Note: the PDK is modified. The flow below ran on IHP SG13G2 with a modified .lib file, in which the cells' delays, pin capacitances and power were randomly rescaled. The results are therefore not those of the original IHP SG13G2. The other PDK files (.lef, .gds, wire RC) are unchanged.

File: src/rtl/fp8_accumulator_if.sv
// fp8_accumulator_if
//   Bundles the sample input stream, the operand/result hookup to the
//   combinational fp_add, and the result output stream of fp8_accumulator.
//   slave  : the accumulator side (consumes samples, produces results)
//   master : the environment side (produces samples, fp_add sum, consumes results)
//   Signals:
//     in_data/in_valid/in_last/in_ready   sample stream
//     add_a/add_b/add_sum                 fp_add operands and sum
//     out_data/out_count/out_nan/out_inf  result payload
//     out_valid/out_ready                 result handshake
interface fp8_accumulator_if #(
  parameter int WIDTH     = 8,
  parameter int CNT_WIDTH = 8
);
  logic [WIDTH-1:0]     in_data;
  logic                 in_valid;
  logic                 in_last;
  logic                 in_ready;
  logic [WIDTH-1:0]     add_a;
  logic [WIDTH-1:0]     add_b;
  logic [WIDTH-1:0]     add_sum;
  logic [WIDTH-1:0]     out_data;
  logic [CNT_WIDTH-1:0] out_count;
  logic                 out_nan;
  logic                 out_inf;
  logic                 out_valid;
  logic                 out_ready;

  modport slave (
    input  in_data, in_valid, in_last, add_sum, out_ready,
    output in_ready, add_a, add_b, out_data, out_count, out_nan, out_inf, out_valid
  );

  modport master (
    output in_data, in_valid, in_last, add_sum, out_ready,
    input  in_ready, add_a, add_b, out_data, out_count, out_nan, out_inf, out_valid
  );
endinterface

File: src/rtl/fp8_accumulator.sv
// fp8_accumulator
//   Streaming accumulation stage for the FP8 (E5M2) datapath. Each accepted
//   sample is summed into a running accumulator through an external
//   combinational fp_add (add_a = accumulator, add_b = sample). When the beat
//   tagged last is accepted, the total, the saturating sample count and the
//   sticky NaN/Inf flags are registered onto the result stream and held until
//   downstream takes them.
//   Ports:
//     clk  - rising-edge clock
//     rst  - synchronous active-high reset, discards any group in progress
//     bus  - fp8_accumulator_if.slave (sample stream, fp_add hookup, result stream)
module fp8_accumulator #(
  parameter int WIDTH     = 8,
  parameter int EXP_WIDTH = 5,
  parameter int MAN_WIDTH = 2,
  parameter int CNT_WIDTH = 8
) (
  input  logic                 clk,
  input  logic                 rst,
  fp8_accumulator_if.slave     bus
);

  typedef enum logic [0:0] {
    ACCUM = 1'b0,
    DONE  = 1'b1
  } state_t;

  localparam logic [CNT_WIDTH-1:0] CNT_MAX  = {CNT_WIDTH{1'b1}};
  localparam logic [CNT_WIDTH-1:0] CNT_ZERO = {CNT_WIDTH{1'b0}};
  localparam logic [CNT_WIDTH-1:0] CNT_ONE  = {{(CNT_WIDTH-1){1'b0}}, 1'b1};
  localparam logic [WIDTH-1:0]     POS_ZERO = {WIDTH{1'b0}};

  // Exponent all ones with a non-zero mantissa.
  function automatic logic is_nan(input logic [WIDTH-1:0] v);
    return (&v[MAN_WIDTH +: EXP_WIDTH]) && (|v[MAN_WIDTH-1:0]);
  endfunction

  // Exponent all ones with a zero mantissa.
  function automatic logic is_inf(input logic [WIDTH-1:0] v);
    return (&v[MAN_WIDTH +: EXP_WIDTH]) && !(|v[MAN_WIDTH-1:0]);
  endfunction

  state_t               state_r, state_next_s;
  logic [WIDTH-1:0]     acc_r, acc_next_s;
  logic [CNT_WIDTH-1:0] count_r, count_next_s;
  logic                 nan_r, nan_next_s;
  logic                 inf_r, inf_next_s;
  logic [WIDTH-1:0]     out_data_r, out_data_next_s;
  logic [CNT_WIDTH-1:0] out_count_r, out_count_next_s;
  logic                 out_nan_r, out_nan_next_s;
  logic                 out_inf_r, out_inf_next_s;
  logic                 out_valid_r, out_valid_next_s;

  logic                 in_ready_s;
  logic                 xfer_s;
  logic [CNT_WIDTH-1:0] cnt_inc_s;
  logic                 nan_acc_s;
  logic                 inf_acc_s;

  assign in_ready_s = (state_r == ACCUM);
  assign xfer_s     = bus.in_valid & in_ready_s;
  // Counter sticks at its maximum rather than wrapping.
  assign cnt_inc_s  = (count_r == CNT_MAX) ? count_r : (count_r + CNT_ONE);
  // Flags including the beat currently being accepted.
  assign nan_acc_s  = nan_r | is_nan(bus.in_data) | is_nan(bus.add_sum);
  assign inf_acc_s  = inf_r | is_inf(bus.add_sum);

  assign bus.in_ready  = in_ready_s;
  assign bus.add_a     = acc_r;
  assign bus.add_b     = bus.in_data;
  assign bus.out_data  = out_data_r;
  assign bus.out_count = out_count_r;
  assign bus.out_nan   = out_nan_r;
  assign bus.out_inf   = out_inf_r;
  assign bus.out_valid = out_valid_r;

  // Next-state and next-register values for the accumulate/present FSM.
  always_comb begin
    state_next_s     = state_r;
    acc_next_s       = acc_r;
    count_next_s     = count_r;
    nan_next_s       = nan_r;
    inf_next_s       = inf_r;
    out_data_next_s  = out_data_r;
    out_count_next_s = out_count_r;
    out_nan_next_s   = out_nan_r;
    out_inf_next_s   = out_inf_r;
    out_valid_next_s = out_valid_r;
    case (state_r)
      ACCUM: begin
        if (xfer_s) begin
          acc_next_s   = bus.add_sum;
          count_next_s = cnt_inc_s;
          nan_next_s   = nan_acc_s;
          inf_next_s   = inf_acc_s;
          if (bus.in_last) begin
            out_data_next_s  = bus.add_sum;
            out_count_next_s = cnt_inc_s;
            out_nan_next_s   = nan_acc_s;
            out_inf_next_s   = inf_acc_s;
            out_valid_next_s = 1'b1;
            state_next_s     = DONE;
          end else begin
            state_next_s = ACCUM;
          end
        end else begin
          state_next_s = ACCUM;
        end
      end
      DONE: begin
        // Result registers stay untouched until downstream takes them.
        if (bus.out_ready) begin
          out_valid_next_s = 1'b0;
          acc_next_s       = POS_ZERO;
          count_next_s     = CNT_ZERO;
          nan_next_s       = 1'b0;
          inf_next_s       = 1'b0;
          state_next_s     = ACCUM;
        end else begin
          state_next_s = DONE;
        end
      end
      default: begin
        state_next_s = ACCUM;
      end
    endcase
  end

  // State and datapath registers with synchronous reset.
  always_ff @(posedge clk) begin
    if (rst) begin
      state_r     <= ACCUM;
      acc_r       <= POS_ZERO;
      count_r     <= CNT_ZERO;
      nan_r       <= 1'b0;
      inf_r       <= 1'b0;
      out_data_r  <= POS_ZERO;
      out_count_r <= CNT_ZERO;
      out_nan_r   <= 1'b0;
      out_inf_r   <= 1'b0;
      out_valid_r <= 1'b0;
    end else begin
      state_r     <= state_next_s;
      acc_r       <= acc_next_s;
      count_r     <= count_next_s;
      nan_r       <= nan_next_s;
      inf_r       <= inf_next_s;
      out_data_r  <= out_data_next_s;
      out_count_r <= out_count_next_s;
      out_nan_r   <= out_nan_next_s;
      out_inf_r   <= out_inf_next_s;
      out_valid_r <= out_valid_next_s;
    end
  end

endmodule

File: src/flat_wrapper.sv
// flat-port wrapper written by rule: the top's interface ports become plain ports
module fp8_accumulator_flat 
#(
  parameter int WIDTH     = 8,
  parameter int EXP_WIDTH = 5,
  parameter int MAN_WIDTH = 2,
  parameter int CNT_WIDTH = 8
)
  (clk, rst, bus_in_data, bus_in_valid, bus_in_last, bus_add_sum, bus_out_ready, bus_in_ready, bus_add_a, bus_add_b, bus_out_data, bus_out_count, bus_out_nan, bus_out_inf, bus_out_valid);
  fp8_accumulator_if #(.WIDTH(WIDTH), .CNT_WIDTH(CNT_WIDTH)) bus_i ();
  input  logic clk;
  input  logic rst;
  input wire logic [$bits(bus_i.in_data)-1:0] bus_in_data;
  input wire logic [$bits(bus_i.in_valid)-1:0] bus_in_valid;
  input wire logic [$bits(bus_i.in_last)-1:0] bus_in_last;
  input wire logic [$bits(bus_i.add_sum)-1:0] bus_add_sum;
  input wire logic [$bits(bus_i.out_ready)-1:0] bus_out_ready;
  output wire logic [$bits(bus_i.in_ready)-1:0] bus_in_ready;
  output wire logic [$bits(bus_i.add_a)-1:0] bus_add_a;
  output wire logic [$bits(bus_i.add_b)-1:0] bus_add_b;
  output wire logic [$bits(bus_i.out_data)-1:0] bus_out_data;
  output wire logic [$bits(bus_i.out_count)-1:0] bus_out_count;
  output wire logic [$bits(bus_i.out_nan)-1:0] bus_out_nan;
  output wire logic [$bits(bus_i.out_inf)-1:0] bus_out_inf;
  output wire logic [$bits(bus_i.out_valid)-1:0] bus_out_valid;
  assign bus_i.in_data = bus_in_data;
  assign bus_i.in_valid = bus_in_valid;
  assign bus_i.in_last = bus_in_last;
  assign bus_i.add_sum = bus_add_sum;
  assign bus_i.out_ready = bus_out_ready;
  assign bus_in_ready = bus_i.in_ready;
  assign bus_add_a = bus_i.add_a;
  assign bus_add_b = bus_i.add_b;
  assign bus_out_data = bus_i.out_data;
  assign bus_out_count = bus_i.out_count;
  assign bus_out_nan = bus_i.out_nan;
  assign bus_out_inf = bus_i.out_inf;
  assign bus_out_valid = bus_i.out_valid;
  fp8_accumulator #(.WIDTH(WIDTH), .EXP_WIDTH(EXP_WIDTH), .MAN_WIDTH(MAN_WIDTH), .CNT_WIDTH(CNT_WIDTH)) u_core (.clk(clk), .rst(rst), .bus(bus_i));
endmodule
File: config.mk
export PLATFORM = ihp-sg13g2
export DESIGN_NAME = fp8_accumulator_flat
export DESIGN_NICKNAME = d
export VERILOG_FILES = /design/src/rtl/fp8_accumulator_if.sv /design/src/rtl/fp8_accumulator.sv /design/src/flat_wrapper.sv
export SDC_FILE = /design/constraint.sdc
export NUM_CORES = 1
export LEC_CHECK = 0
export BUFFER_PORTS_ARGS = -buffer_cell sg13g2_buf_1
export CORE_MARGIN = 25
export CORE_UTILIZATION = 54
export CTS_BUF_LIST = sg13g2_buf_8
export CTS_CLUSTER_DIAMETER = 50
export DETAILED_ROUTE_END_ITERATION = 10
export LIB_FILES = /design/modified/sg13g2_stdcell_typ_1p20V_25C.lib
export PLACE_DENSITY = 0.81
export SYNTH_ARGS = -nofsm -noshare
export SYNTH_HDL_FRONTEND = slang
export SYNTH_SLANG_ARGS = --single-unit
File: constraint.sdc
create_clock -name clk -period 1.3 [get_ports clk]
set_input_delay 0.065 -clock clk [delete_from_list [all_inputs] [get_ports clk]]
set_output_delay 0.065 -clock clk [all_outputs]
set_load 0.01 [all_outputs]
File: ihp-sg13g2_excerpts/config.mk
# From ihp-sg13g2/config.mk (excerpt)
# A value set with ?= is a default, which the design's own settings replace.
export DONT_USE_CELLS += \
sg13g2_lgcp_1 \
sg13g2_sighold \
sg13g2_slgcp_1 \
sg13g2_dfrbp_2
export IO_PLACER_V ?= Metal2
export IO_PLACER_H ?= Metal3
export CORE_MARGIN ?= 17.5
export PLACE_DENSITY ?= 0.65
export MIN_ROUTING_LAYER    ?= Metal2
export MAX_ROUTING_LAYER    ?= Metal5
File: ihp-sg13g2_excerpts/tech.lef
# From ihp-sg13g2/lef/sg13g2_tech.lef (excerpt)
LAYER Metal2
  TYPE ROUTING ;
  DIRECTION VERTICAL ;
  PITCH 0.48 ;
  WIDTH 0.20 ;
END Metal2
LAYER Metal3
  TYPE ROUTING ;
  DIRECTION HORIZONTAL ;
  PITCH 0.42 ;
  WIDTH 0.20 ;
END Metal3
LAYER Metal4
  TYPE ROUTING ;
  DIRECTION VERTICAL ;
  PITCH 0.48 ;
  WIDTH 0.20 ;
END Metal4
LAYER Metal5
  TYPE ROUTING ;
  DIRECTION HORIZONTAL ;
  PITCH 0.42 ;
  WIDTH 0.20 ;
END Metal5
# From ihp-sg13g2/lef/sg13g2_stdcell.lef (excerpt)
SITE CoreSite
  CLASS CORE ;
  SIZE 0.48 BY 3.78 ;
END CoreSite
File: ihp-sg13g2_excerpts/setRC.tcl
# From ihp-sg13g2/setRC.tcl (excerpt)
# kohm/um and pF/um, for estimates until the routed wires are extracted.
set_layer_rc -layer Metal2 -resistance 2.53519E-03 -capacitance 1.69121E-04
set_layer_rc -layer Metal3 -resistance 1.54329E-03 -capacitance 1.82832E-04
set_layer_rc -layer Metal4 -resistance 6.31424E-04 -capacitance 1.66454E-04
set_layer_rc -layer Metal5 -resistance 6.84051E-04 -capacitance 8.57431E-05
set_wire_rc -signal -resistance 2.07259E-03 -capacitance 1.73072E-04
set_wire_rc -clock -resistance 2.48603E-03 -capacitance 1.44812E-04
File: ihp-sg13g2_excerpts/modified/cells.lib
/* modified .lib (not the original values) */
/* Excerpt of the modified library that the flow read. It holds, for a selection of cell families,
   the type with the most total area after synthesis. Some cells of the worst setup path after
   layout are included. Some of that path's arcs have their delay table, with only the index points
   near the path's slews and loads. Where several tables fit an arc's edges, the slowest sets its
   delay; tables that set no delay on this path are left out. Further tables are examples, with
   their first few index points only. Everything else is left out. */
/* /design/modified/sg13g2_stdcell_typ_1p20V_25C.lib (modified) */
library (sg13g2_stdcell_typ_1p20V_25C) {
  delay_model : table_lookup;
  capacitive_load_unit (1,pf);
  leakage_power_unit : "1pW";
  time_unit : "1ns";
  voltage_unit : "1V";
  nom_voltage : 1.2;
  power_lut_template (POWER_7x7ds1) {
    variable_1 : input_transition_time;
    variable_2 : total_output_net_capacitance;
  }
  lu_table_template (TIMING_DELAY_7x7ds1) {
    variable_1 : input_net_transition;
    variable_2 : total_output_net_capacitance;
  }
  power_lut_template (passive_POWER_7x1ds1) {
    variable_1 : input_transition_time;
  }
  cell (sg13g2_a21oi_1) {
    area : 9.072;
    cell_leakage_power : 178.584;
    pin (Y) {
      direction : "output";
      function : "!((A1*A2)+B1)";
      max_capacitance : 0.3;
      internal_power () {
        related_pin : "B1";
        rise_power (POWER_7x7ds1) {
          index_1 ("0.0186, 0.0966, 0.174");
          index_2 ("0.001, 0.0234, 0.039");
          values ( \
            "0.00189611, 0.00227442, 0.00223953", \
            "0.00184585, 0.00206401, 0.00210462", \
            "0.00197606, 0.00199928, 0.00204959" \
          );
        }
      }
    }
    pin (A1) {
      direction : "input";
      capacitance : 0.00322489;
    }
    pin (A2) {
      direction : "input";
      capacitance : 0.00326295;
    }
    pin (B1) {
      direction : "input";
      capacitance : 0.00307977;
    }
  }
  cell (sg13g2_a22oi_1) {
    area : 10.8486;
    pin (Y) {
      direction : "output";
      function : "!((A1*A2)+(B1*B2))";
      max_capacitance : 0.3;
      timing () {
        related_pin : "B1";
        timing_sense : negative_unate;
        timing_type : combinational;
        when : "(A1 * !A2)";
        cell_fall (TIMING_DELAY_7x7ds1) {
          index_1 ("0.0966, 0.174");
          index_2 ("0.001, 0.0234");
          values ( \
            "0.0579158, 0.1511", \
            "0.0718671, 0.179207" \
          );
        }
      }
    }
    pin (A1) {
      direction : "input";
      capacitance : 0.00332086;
    }
    pin (A2) {
      direction : "input";
      capacitance : 0.00331239;
    }
    pin (B1) {
      direction : "input";
      capacitance : 0.00325052;
    }
    pin (B2) {
      direction : "input";
      capacitance : 0.00322647;
    }
  }
  cell (sg13g2_and2_1) {
    area : 9.072;
    cell_leakage_power : 224.304;
    pin (X) {
      direction : "output";
      function : "(A*B)";
      max_capacitance : 0.3;
      timing () {
        related_pin : "A";
        timing_sense : positive_unate;
        timing_type : combinational;
        cell_rise (TIMING_DELAY_7x7ds1) {
          index_1 ("0.0186, 0.0966, 0.174");
          index_2 ("0.0234, 0.039");
          values ( \
            "0.186413, 0.246723", \
            "0.232178, 0.292383", \
            "0.262469, 0.322986" \
          );
        }
      }
    }
    pin (A) {
      direction : "input";
      capacitance : 0.00274596;
    }
    pin (B) {
      direction : "input";
      capacitance : 0.00273901;
    }
  }
  cell (sg13g2_buf_1) {
    area : 7.2576;
    cell_leakage_power : 151.134;
    pin (X) {
      direction : "output";
      function : "A";
      max_capacitance : 0.3;
      timing () {
        related_pin : "A";
        timing_sense : positive_unate;
        timing_type : combinational;
        cell_rise (TIMING_DELAY_7x7ds1) {
          index_1 ("0.174, 0.3294");
          index_2 ("0.0234, 0.039");
          values ( \
            "0.169071, 0.2122", \
            "0.200677, 0.243724" \
          );
        }
      }
    }
    pin (A) {
      direction : "input";
      capacitance : 0.00316875;
    }
  }
  cell (sg13g2_dfrbpq_1) {
    area : 48.9888;
    cell_leakage_power : 602.409;
    pin (Q) {
      direction : "output";
      function : "IQ";
      max_capacitance : 0.3;
      timing () {
        related_pin : "CLK";
        timing_sense : non_unate;
        timing_type : rising_edge;
        cell_rise (TIMING_DELAY_7x7ds1) {
          index_1 ("0.0186, 0.0966, 0.174");
          index_2 ("0.0234, 0.039");
          values ( \
            "0.201616, 0.241034", \
            "0.236329, 0.275852", \
            "0.259578, 0.299091" \
          );
        }
      }
    }
    pin (CLK) {
      direction : "input";
      capacitance : 0.00376676;
      internal_power () {
        rise_power (passive_POWER_7x1ds1) {
          index_1 ("0.0186, 0.0966, 0.174");
          values ( \
            "0.00839557, 0.00810198, 0.00812204" \
          );
        }
      }
    }
    pin (D) {
      direction : "input";
      capacitance : 0.00193068;
    }
    pin (RESET_B) {
      direction : "input";
      capacitance : 0.00691786;
    }
    ff (IQ,IQN) {
      clear : "RESET_B'";
      clocked_on : "CLK";
      next_state : "D";
    }
  }
  cell (sg13g2_inv_1) {
    area : 5.4432;
    cell_leakage_power : 67.4134;
    pin (Y) {
      direction : "output";
      function : "!(A)";
      max_capacitance : 0.3;
      timing () {
        related_pin : "A";
        timing_sense : negative_unate;
        timing_type : combinational;
        cell_rise (TIMING_DELAY_7x7ds1) {
          index_1 ("0.0186, 0.0966");
          index_2 ("0.001, 0.0234");
          values ( \
            "0.0300245, 0.123949", \
            "0.0581568, 0.185973" \
          );
        }
      }
    }
    pin (A) {
      direction : "input";
      capacitance : 0.00364166;
    }
  }
  cell (sg13g2_mux2_1) {
    area : 18.144;
    cell_leakage_power : 300.534;
    pin (X) {
      direction : "output";
      function : "(!S*A0)+(S*A1)";
      max_capacitance : 0.3;
      timing () {
        related_pin : "A0";
        timing_sense : positive_unate;
        timing_type : combinational;
        cell_rise (TIMING_DELAY_7x7ds1) {
          index_1 ("0.0186, 0.0966");
          index_2 ("0.001, 0.0234, 0.039");
          values ( \
            "0.0777625, 0.147273, 0.190965", \
            "0.112718, 0.182556, 0.226343" \
          );
        }
      }
    }
    pin (A0) {
      direction : "input";
      capacitance : 0.00272494;
    }
    pin (A1) {
      direction : "input";
      capacitance : 0.00282692;
    }
    pin (S) {
      direction : "input";
      capacitance : 0.0049493;
    }
  }
  cell (sg13g2_nand2_1) {
    area : 7.2576;
    cell_leakage_power : 86.1203;
    pin (Y) {
      direction : "output";
      function : "!(A*B)";
      max_capacitance : 0.3;
      internal_power () {
        related_pin : "B";
        rise_power (POWER_7x7ds1) {
          index_1 ("0.0186, 0.0966, 0.174");
          index_2 ("0.001, 0.0234");
          values ( \
            "0.00163043, 0.00175375", \
            "0.00150292, 0.00163996", \
            "0.00160016, 0.00158842" \
          );
        }
      }
    }
    pin (A) {
      direction : "input";
      capacitance : 0.00317452;
    }
    pin (B) {
      direction : "input";
      capacitance : 0.00327593;
    }
  }
  cell (sg13g2_nand2b_1) {
    area : 9.072;
    pin (Y) {
      direction : "output";
      function : "!(!A_N*B)";
      max_capacitance : 0.3;
      timing () {
        related_pin : "A_N";
        timing_sense : positive_unate;
        timing_type : combinational;
        cell_rise (TIMING_DELAY_7x7ds1) {
          index_1 ("0.0966, 0.174");
          index_2 ("0.0234, 0.039");
          values ( \
            "0.143911, 0.185433", \
            "0.164467, 0.205924" \
          );
        }
      }
    }
    pin (A_N) {
      direction : "input";
      capacitance : 0.0024664;
    }
    pin (B) {
      direction : "input";
      capacitance : 0.00332791;
    }
  }
  cell (sg13g2_nor2_1) {
    area : 7.2576;
    cell_leakage_power : 111.947;
    pin (Y) {
      direction : "output";
      function : "!(A+B)";
      max_capacitance : 0.3;
      timing () {
        related_pin : "B";
        timing_sense : negative_unate;
        timing_type : combinational;
        cell_rise (TIMING_DELAY_7x7ds1) {
          index_1 ("0.0186, 0.0966");
          index_2 ("0.001, 0.0234");
          values ( \
            "0.0439502, 0.208176", \
            "0.0723147, 0.251953" \
          );
        }
      }
    }
    pin (A) {
      direction : "input";
      capacitance : 0.00410492;
    }
    pin (B) {
      direction : "input";
      capacitance : 0.00394073;
    }
  }
  cell (sg13g2_o21ai_1) {
    area : 9.072;
    cell_leakage_power : 229.218;
    pin (Y) {
      direction : "output";
      function : "!((A1+A2)*B1)";
      max_capacitance : 0.3;
      timing () {
        related_pin : "A1";
        timing_sense : negative_unate;
        timing_type : combinational;
        cell_rise (TIMING_DELAY_7x7ds1) {
          index_1 ("0.0186, 0.0966");
          index_2 ("0.001, 0.0234, 0.039");
          values ( \
            "0.0835519, 0.279534, 0.41373", \
            "0.119185, 0.32004, 0.45459" \
          );
        }
      }
    }
    pin (A1) {
      direction : "input";
      capacitance : 0.00458531;
    }
    pin (A2) {
      direction : "input";
      capacitance : 0.00454322;
    }
    pin (B1) {
      direction : "input";
      capacitance : 0.0043651;
    }
  }
  cell (sg13g2_tiehi) {
    area : 7.2576;
    cell_leakage_power : 105.68;
    pin (L_HI) {
      direction : "output";
      function : "1";
    }
  }
}
Results with the modified .lib:
Word level (Yosys, flattened, before mapping)
Cells that the tools add are included.
{"block": "totals", "ff_bits": 38, "input_bits": 21, "out_inout_bits": 36, "elab_cells": 49}
{"block": "op_classes", "addsub": 1, "n_eq_ne": 4, "muxes": 18, "bitwise": 5, "n_reduce_logical": 11}
{"operator": "8-bit 2-to-1 mux", "count": 4}
{"operator": "8-bit one-hot mux with 2 select lines", "count": 2}
{"operator": "5-bit AND reduction", "count": 2}
{"operator": "8-bit by 1-bit adder with 8-bit output, second input constant", "count": 1}
{"operator": "8-bit equality test, second input constant", "count": 1}
{"operator": "1-bit 2-to-1 mux", "count": 8}
{"operator": "1-bit one-hot mux with 2 select lines", "count": 4}
{"operator": "2-bit inequality test, second input constant", "count": 3}
{"operator": "3-bit AND reduction", "count": 2}
{"operator": "2-bit OR reduction", "count": 2}
{"operator": "1-bit logical AND", "count": 3}
{"operator": "1-bit bitwise OR", "count": 3}
{"operator": "2-bit AND reduction", "count": 1}
{"operator": "1-bit bitwise AND", "count": 1}
{"operator": "1-bit zero test", "count": 1}
{"operator": "1-bit inverter", "count": 1}

Longest topological paths before layout
{"block": "depth", "word_depth": 6, "mapped_depth": 6}

Worst setup path after synthesis
OpenSTA, ideal clock, no wires.
{"block": "synth_path", "kind": "flip-flop to flip-flop", "from": "register u_core.count_r[0]", "to": "register u_core.count_r[5]", "arrival_ns": 0.952, "path_slack_ns": 0.233, "stages_incl_launch_ff": 5, "path_buffers": 0, "period_less_slack_ns": 1.067, "path_cell_list": "dfrbpq_1 -> and4_2 -> and2_1 -> and4_1 -> nor3_1"}
{"block": "synth_between", "elab_chain_len": 4}
{"element": "from (decl)", "line_no": "fp8_accumulator.sv:45", "rtl": "logic [CNT_WIDTH-1:0] count_r, count_next_s;"}
{"element": "from (signal assigned)", "line_no": "fp8_accumulator.sv:145", "rtl": "count_r <= count_next_s;"}
{"element": "8-bit by 1-bit adder with 8-bit output or 8-bit equality test (tied branches)", "line_no": "fp8_accumulator.sv:63", "rtl": "assign cnt_inc_s = (count_r == CNT_MAX) ? count_r : (count_r + CNT_ONE);"}
{"element": "8-bit 2-to-1 mux (*)", "line_no": "fp8_accumulator.sv:63"}
{"element": "8-bit 2-to-1 mux (*)", "line_no": "fp8_accumulator.sv:91", "rtl": "if (xfer_s) begin"}
{"element": "8-bit one-hot mux with 2 select lines (*)", "line_no": "fp8_accumulator.sv:89", "rtl": "case (state_r)"}
Every way passes the cells marked *; elsewhere a longest branch is shown, timed or not. The select of a mux whose other input is x is not followed.
A chain may end at the register's enable or synchronous reset.

Worst setup path in the final report
{"block": "layout_path", "from": "register u_core.state_r", "to": "register u_core.acc_r[5], in the netlist u_core.bus.add_a[5]"}
{"block": "layout_between", "elab_chain_len": 4}
{"element": "from (decl)", "line_no": "fp8_accumulator.sv:43", "rtl": "state_t state_r, state_next_s;"}
{"element": "from (signal assigned)", "line_no": "fp8_accumulator.sv:143", "rtl": "state_r <= state_next_s;"}
{"element": "1-bit inverter (no line)"}
{"element": "1-bit bitwise AND", "line_no": "fp8_accumulator.sv:61", "rtl": "assign xfer_s = bus.in_valid & in_ready_s;"}
{"element": "2-bit inequality test (no line)"}
{"element": "2-bit AND reduction (no line)"}
{"element": "to (signal assigned)", "line_no": "fp8_accumulator.sv:144", "rtl": "acc_r <= acc_next_s;"}
{"element": "to (decl)", "line_no": "fp8_accumulator.sv:44", "rtl": "logic [WIDTH-1:0] acc_r, acc_next_s;"}
Several ways; a longest one is shown, not always the timed one.

The excerpt's cells in the synthesized netlist
{"lib_cell": "dfrbpq_1", "count": 38, "area_um2": 1861.6}
{"lib_cell": "a21oi_1", "count": 25, "area_um2": 226.8}
{"lib_cell": "nand2_1", "count": 28, "area_um2": 203.2}
{"lib_cell": "o21ai_1", "count": 21, "area_um2": 190.5}
{"lib_cell": "nor2_1", "count": 24, "area_um2": 174.2}
{"lib_cell": "a22oi_1", "count": 10, "area_um2": 108.5}
{"lib_cell": "buf_1", "count": 14, "area_um2": 101.6}
{"lib_cell": "and2_1", "count": 7, "area_um2": 63.5}
{"lib_cell": "inv_1", "count": 4, "area_um2": 21.8}
{"lib_cell": "mux2_1", "count": 1, "area_um2": 18.1}
{"lib_cell": "nand2b_1", "count": 2, "area_um2": 18.1}
{"lib_cell": "tiehi", "count": 1, "area_um2": 7.3}
{"lib_cell": "types not in the excerpt (15)", "count": 32, "area_um2": 352.0}
{"lib_cell": "all cells", "count": 207, "area_um2": 3347.2}

Slew, load and delay along the final worst setup path
Extracted parasitics: loads include the wires, and delays are computed at the effective capacitance, not at the whole load.
{"block": "layout_launch", "kind": "flip-flop to flip-flop", "launch_clk_at_ns": 0.1858}
{"lib_cell": "dfrbpq_1", "pins": "CLK->Q", "edges": "rise->rise", "input_wire_delay_ns": 0.0000, "in_slew_ns": 0.0286, "load_cap_pF": 0.0309, "cell_delay_ns": 0.2249, "t_out_ns": 0.4107}
{"lib_cell": "nand2b_1", "pins": "A_N->Y", "edges": "rise->rise", "input_wire_delay_ns": 0.0001, "in_slew_ns": 0.1191, "load_cap_pF": 0.0294, "cell_delay_ns": 0.1658, "t_out_ns": 0.5766}
{"lib_cell": "and2_1", "pins": "A->X", "edges": "rise->rise", "input_wire_delay_ns": 0.0002, "in_slew_ns": 0.1250, "load_cap_pF": 0.0329, "cell_delay_ns": 0.2798, "t_out_ns": 0.8566}
{"lib_cell": "buf_1", "pins": "A->X", "edges": "rise->rise", "input_wire_delay_ns": 0.0003, "in_slew_ns": 0.1947, "load_cap_pF": 0.0358, "cell_delay_ns": 0.2072, "t_out_ns": 1.0641}
{"lib_cell": "a22oi_1", "pins": "B1->Y", "edges": "rise->fall", "input_wire_delay_ns": 0.0006, "in_slew_ns": 0.1504, "load_cap_pF": 0.0057, "cell_delay_ns": 0.0890, "t_out_ns": 1.1537}
{"lib_cell": "nor2_1", "pins": "B->Y", "edges": "fall->rise", "input_wire_delay_ns": 0.0000, "in_slew_ns": 0.0658, "load_cap_pF": 0.0046, "cell_delay_ns": 0.0889, "t_out_ns": 1.2426}
{"block": "layout_capture", "arrival_ns": 1.2426, "t_required_ns": 1.3682, "path_slack_ns": 0.1256}

Results with the modified .lib:
==> impl_metrics.tcl <==
set metrics [dict create \
    synth_cell_types 27 \
    p_leak_nw 201 \
    synth_area_leaders "dfrbpq_1, a21oi_1, nand2_1" \
    hpwlAfterDp_um 5670 \
    ctsHoldBuffers 0 \
    antenna_found_initial 0 \
    crit_fanout 7 \
    synth_comb_area_leader "simple AND/OR/NAND/NOR gates" \
    yosys.cell_count.top_type "dfrbpq_1" \
    final_area_sq_um 4210 \
    clkLatencyLatePin_ps 190 \
    synth_cells 207 \
    yosysSeqAreaShare_pct 55.6 \
    drv_slew 0 \
    hold_class "in2reg" \
    cts_num_sinks 38 \
    hold_depth 3 \
    yosys-mux-area-fraction_pct 0.542 \
    required_ps 1370 \
    cts_buffers 9 \
    tap_cells 0 \
    tns_ps 0 \
    placed_area_sq_um 3990 \
    drt_first_iter_violations 89 \
    power_density_nw_per_um2 516 \
    cts_resized 0 \
    vias 1652 \
    drc_errors 0 \
    period_share_pct 90.3 \
    drt_pass1_iterations 4 \
    areaGrowthSynthToFinish_pct 25.9 \
    arrival_ps 1240 \
    cts.path.max_buffers 2 \
    ios 57 \
    end_kind "flop" \
    port_buffers 54 \
    coreArea_sq_um 5910 \
    layout-drive-gt1-share_pct 5.50 \
    critPathLaunchType "flop" \
    die_h_um 129 \
    finalNetCount 330 \
    fp-row-count 20 \
    ant_nets 0 \
    start_util_pct 56.6 \
    yosys_warnings 1 \
    worst_pin_slew_ps 352 \
    grt_overflow 0 \
    yosys.area.top_type_share_pct 55.6 \
    synth_compound_area_share_pct 16.1 \
    grt_pass1_vias 1706 \
    max-slew-margin-rel_pct 86.0 \
    r2r_slack_ps 130 \
    dieArea_sq_um 16600 \
    htree_levels 3 \
    synth_seq_cells 38 \
    drv_cap 0 \
    run_status "complete, no violations" \
    postRouteWirelength_um 6990 \
    finalHoldViolations 0 \
    synth_simple_gate_area_share_pct 22.1 \
    setup_violations 0 \
    synth_largest_area_cell "dfrbpq_1" \
    synth_area_sq_um 3350 \
    clock_skew_ps 4.72 \
    grt_pass1_wl_um 10700 \
    gp_congestion 0.495 \
    ys.flop_type "dfrbpq_1" \
    die_w_um 129 \
    vias_per_cell 5.35 \
    synth_xor_area_share_pct 0 \
    crit_type "reg2reg" \
    cts_tree "done" \
    n_antenna_cell 0 \
    period_needed_ps 1170 \
    synth_common_cells "dfrbpq_1, nand2_1, a21oi_1, nor2_1, o21ai_1" \
    max_freq_ghz 0.852 \
    path_clk_slew_ps 30 \
    grtUsageTotal_pct 6.07 \
    grt_max_degree 9 \
    wl_per_cell_um 22.6 \
    fanout_violations 0 \
    worstRegToRegCells 5 \
    peakVddDrop_mv 5.05 \
    grt_setup_unrepaired "false" \
    cts_setup_buffers 0 \
    syn_avg_cell_area_sq_um 16.2 \
    root_buffer "buf_8" \
]
[routing by layer]
layer	track usage, %	up-vias	routed length (um)	share of wire, %
Metal1	-	908	-	-
Metal2	15.7	700	3810	54
Metal3	9.31	44	2950	42
Metal4	0.0860	0	227	3.2
Metal5	0	-	0	0
[final timing paths]
path,start,to
max reg2reg,u_core.state_r,u_core.bus.add_a[5]
min,bus_add_sum[7],u_core.bus.out_data[7]
min reg2reg,u_core.bus.out_data[7],u_core.bus.out_data[7]
max,u_core.state_r,u_core.bus.add_a[5]
[where the power goes]
part	total, mW	switching [mW]	internal, mW
logic	0.182	0.134	0.0474
clock network	0.724	0.374	0.350
registers	1.27	0.0210	1.25
[area by class of cell]
cell class | instances | area, sq um
inverters | 5 | 29.0
tie cells | 38 | 276
multi-input cells | 145 | 1300
fillers | 304 | 1700
flip-flops and latches | 38 | 1860
repair buffers | 72 | 526
clock buffers | 9 | 212
clock inverters | 2 | 10.9
[kinds of logic (layout without fill, tap and decap cells)]
logic type,count (synthesis),in the layout
flip-flops,38,38
AND/OR/NAND/NOR,87,87
multiplexers,1,1
AO/OA/AOI/OAI,57,57
buffers and inverters,23,88
other,1,38
[worst max-delay path: stages, from the launching register on]
cell and delay (ps):
dfrbpq_1 220, nand2b_1 170, and2_1 280, buf_1 210, a22oi_1 90, nor2_1 90
[through the flow]
step	total power [mW]	setup slack [ps]	hold WS, ps	util [%]	std cells
detailed placement	1.46	148	131	67.5	298
global placement	1.46	192	131	67.5	298
floorplan	1.39	233	164	-	244
finish	2.18	126	52.5	71.2	309
global route	2.27	25.4	53.0	71.2	309
CTS	2.19	134	44.5	71.2	309
[flip-flops by register name (all words and copies together), names as in the netlist]
signal	cells
u_core.nan_r	1
u_core.state_r	1
u_core.inf_r	1
u_core.bus.out_valid	1
u_core.bus.out_count	8
u_core.bus.out_inf	1
u_core.count_r	8
u_core.bus.out_data	8
u_core.bus.add_a	8
u_core.bus.out_nan	1
[cells in the final DEF, fill, tap and decap left out, types with 9 or more instances in the layout]
cell type	Yosys	routed
buf_8	1	9
a21oi_1	25	25
buf_1	14	70
tiehi	1	38
a22oi_1	10	10
nand2_1	28	28
o21ai_1	21	21
nor2_1	24	24
dfrbpq_1	38	38
(Power assumes the default switching activity.)
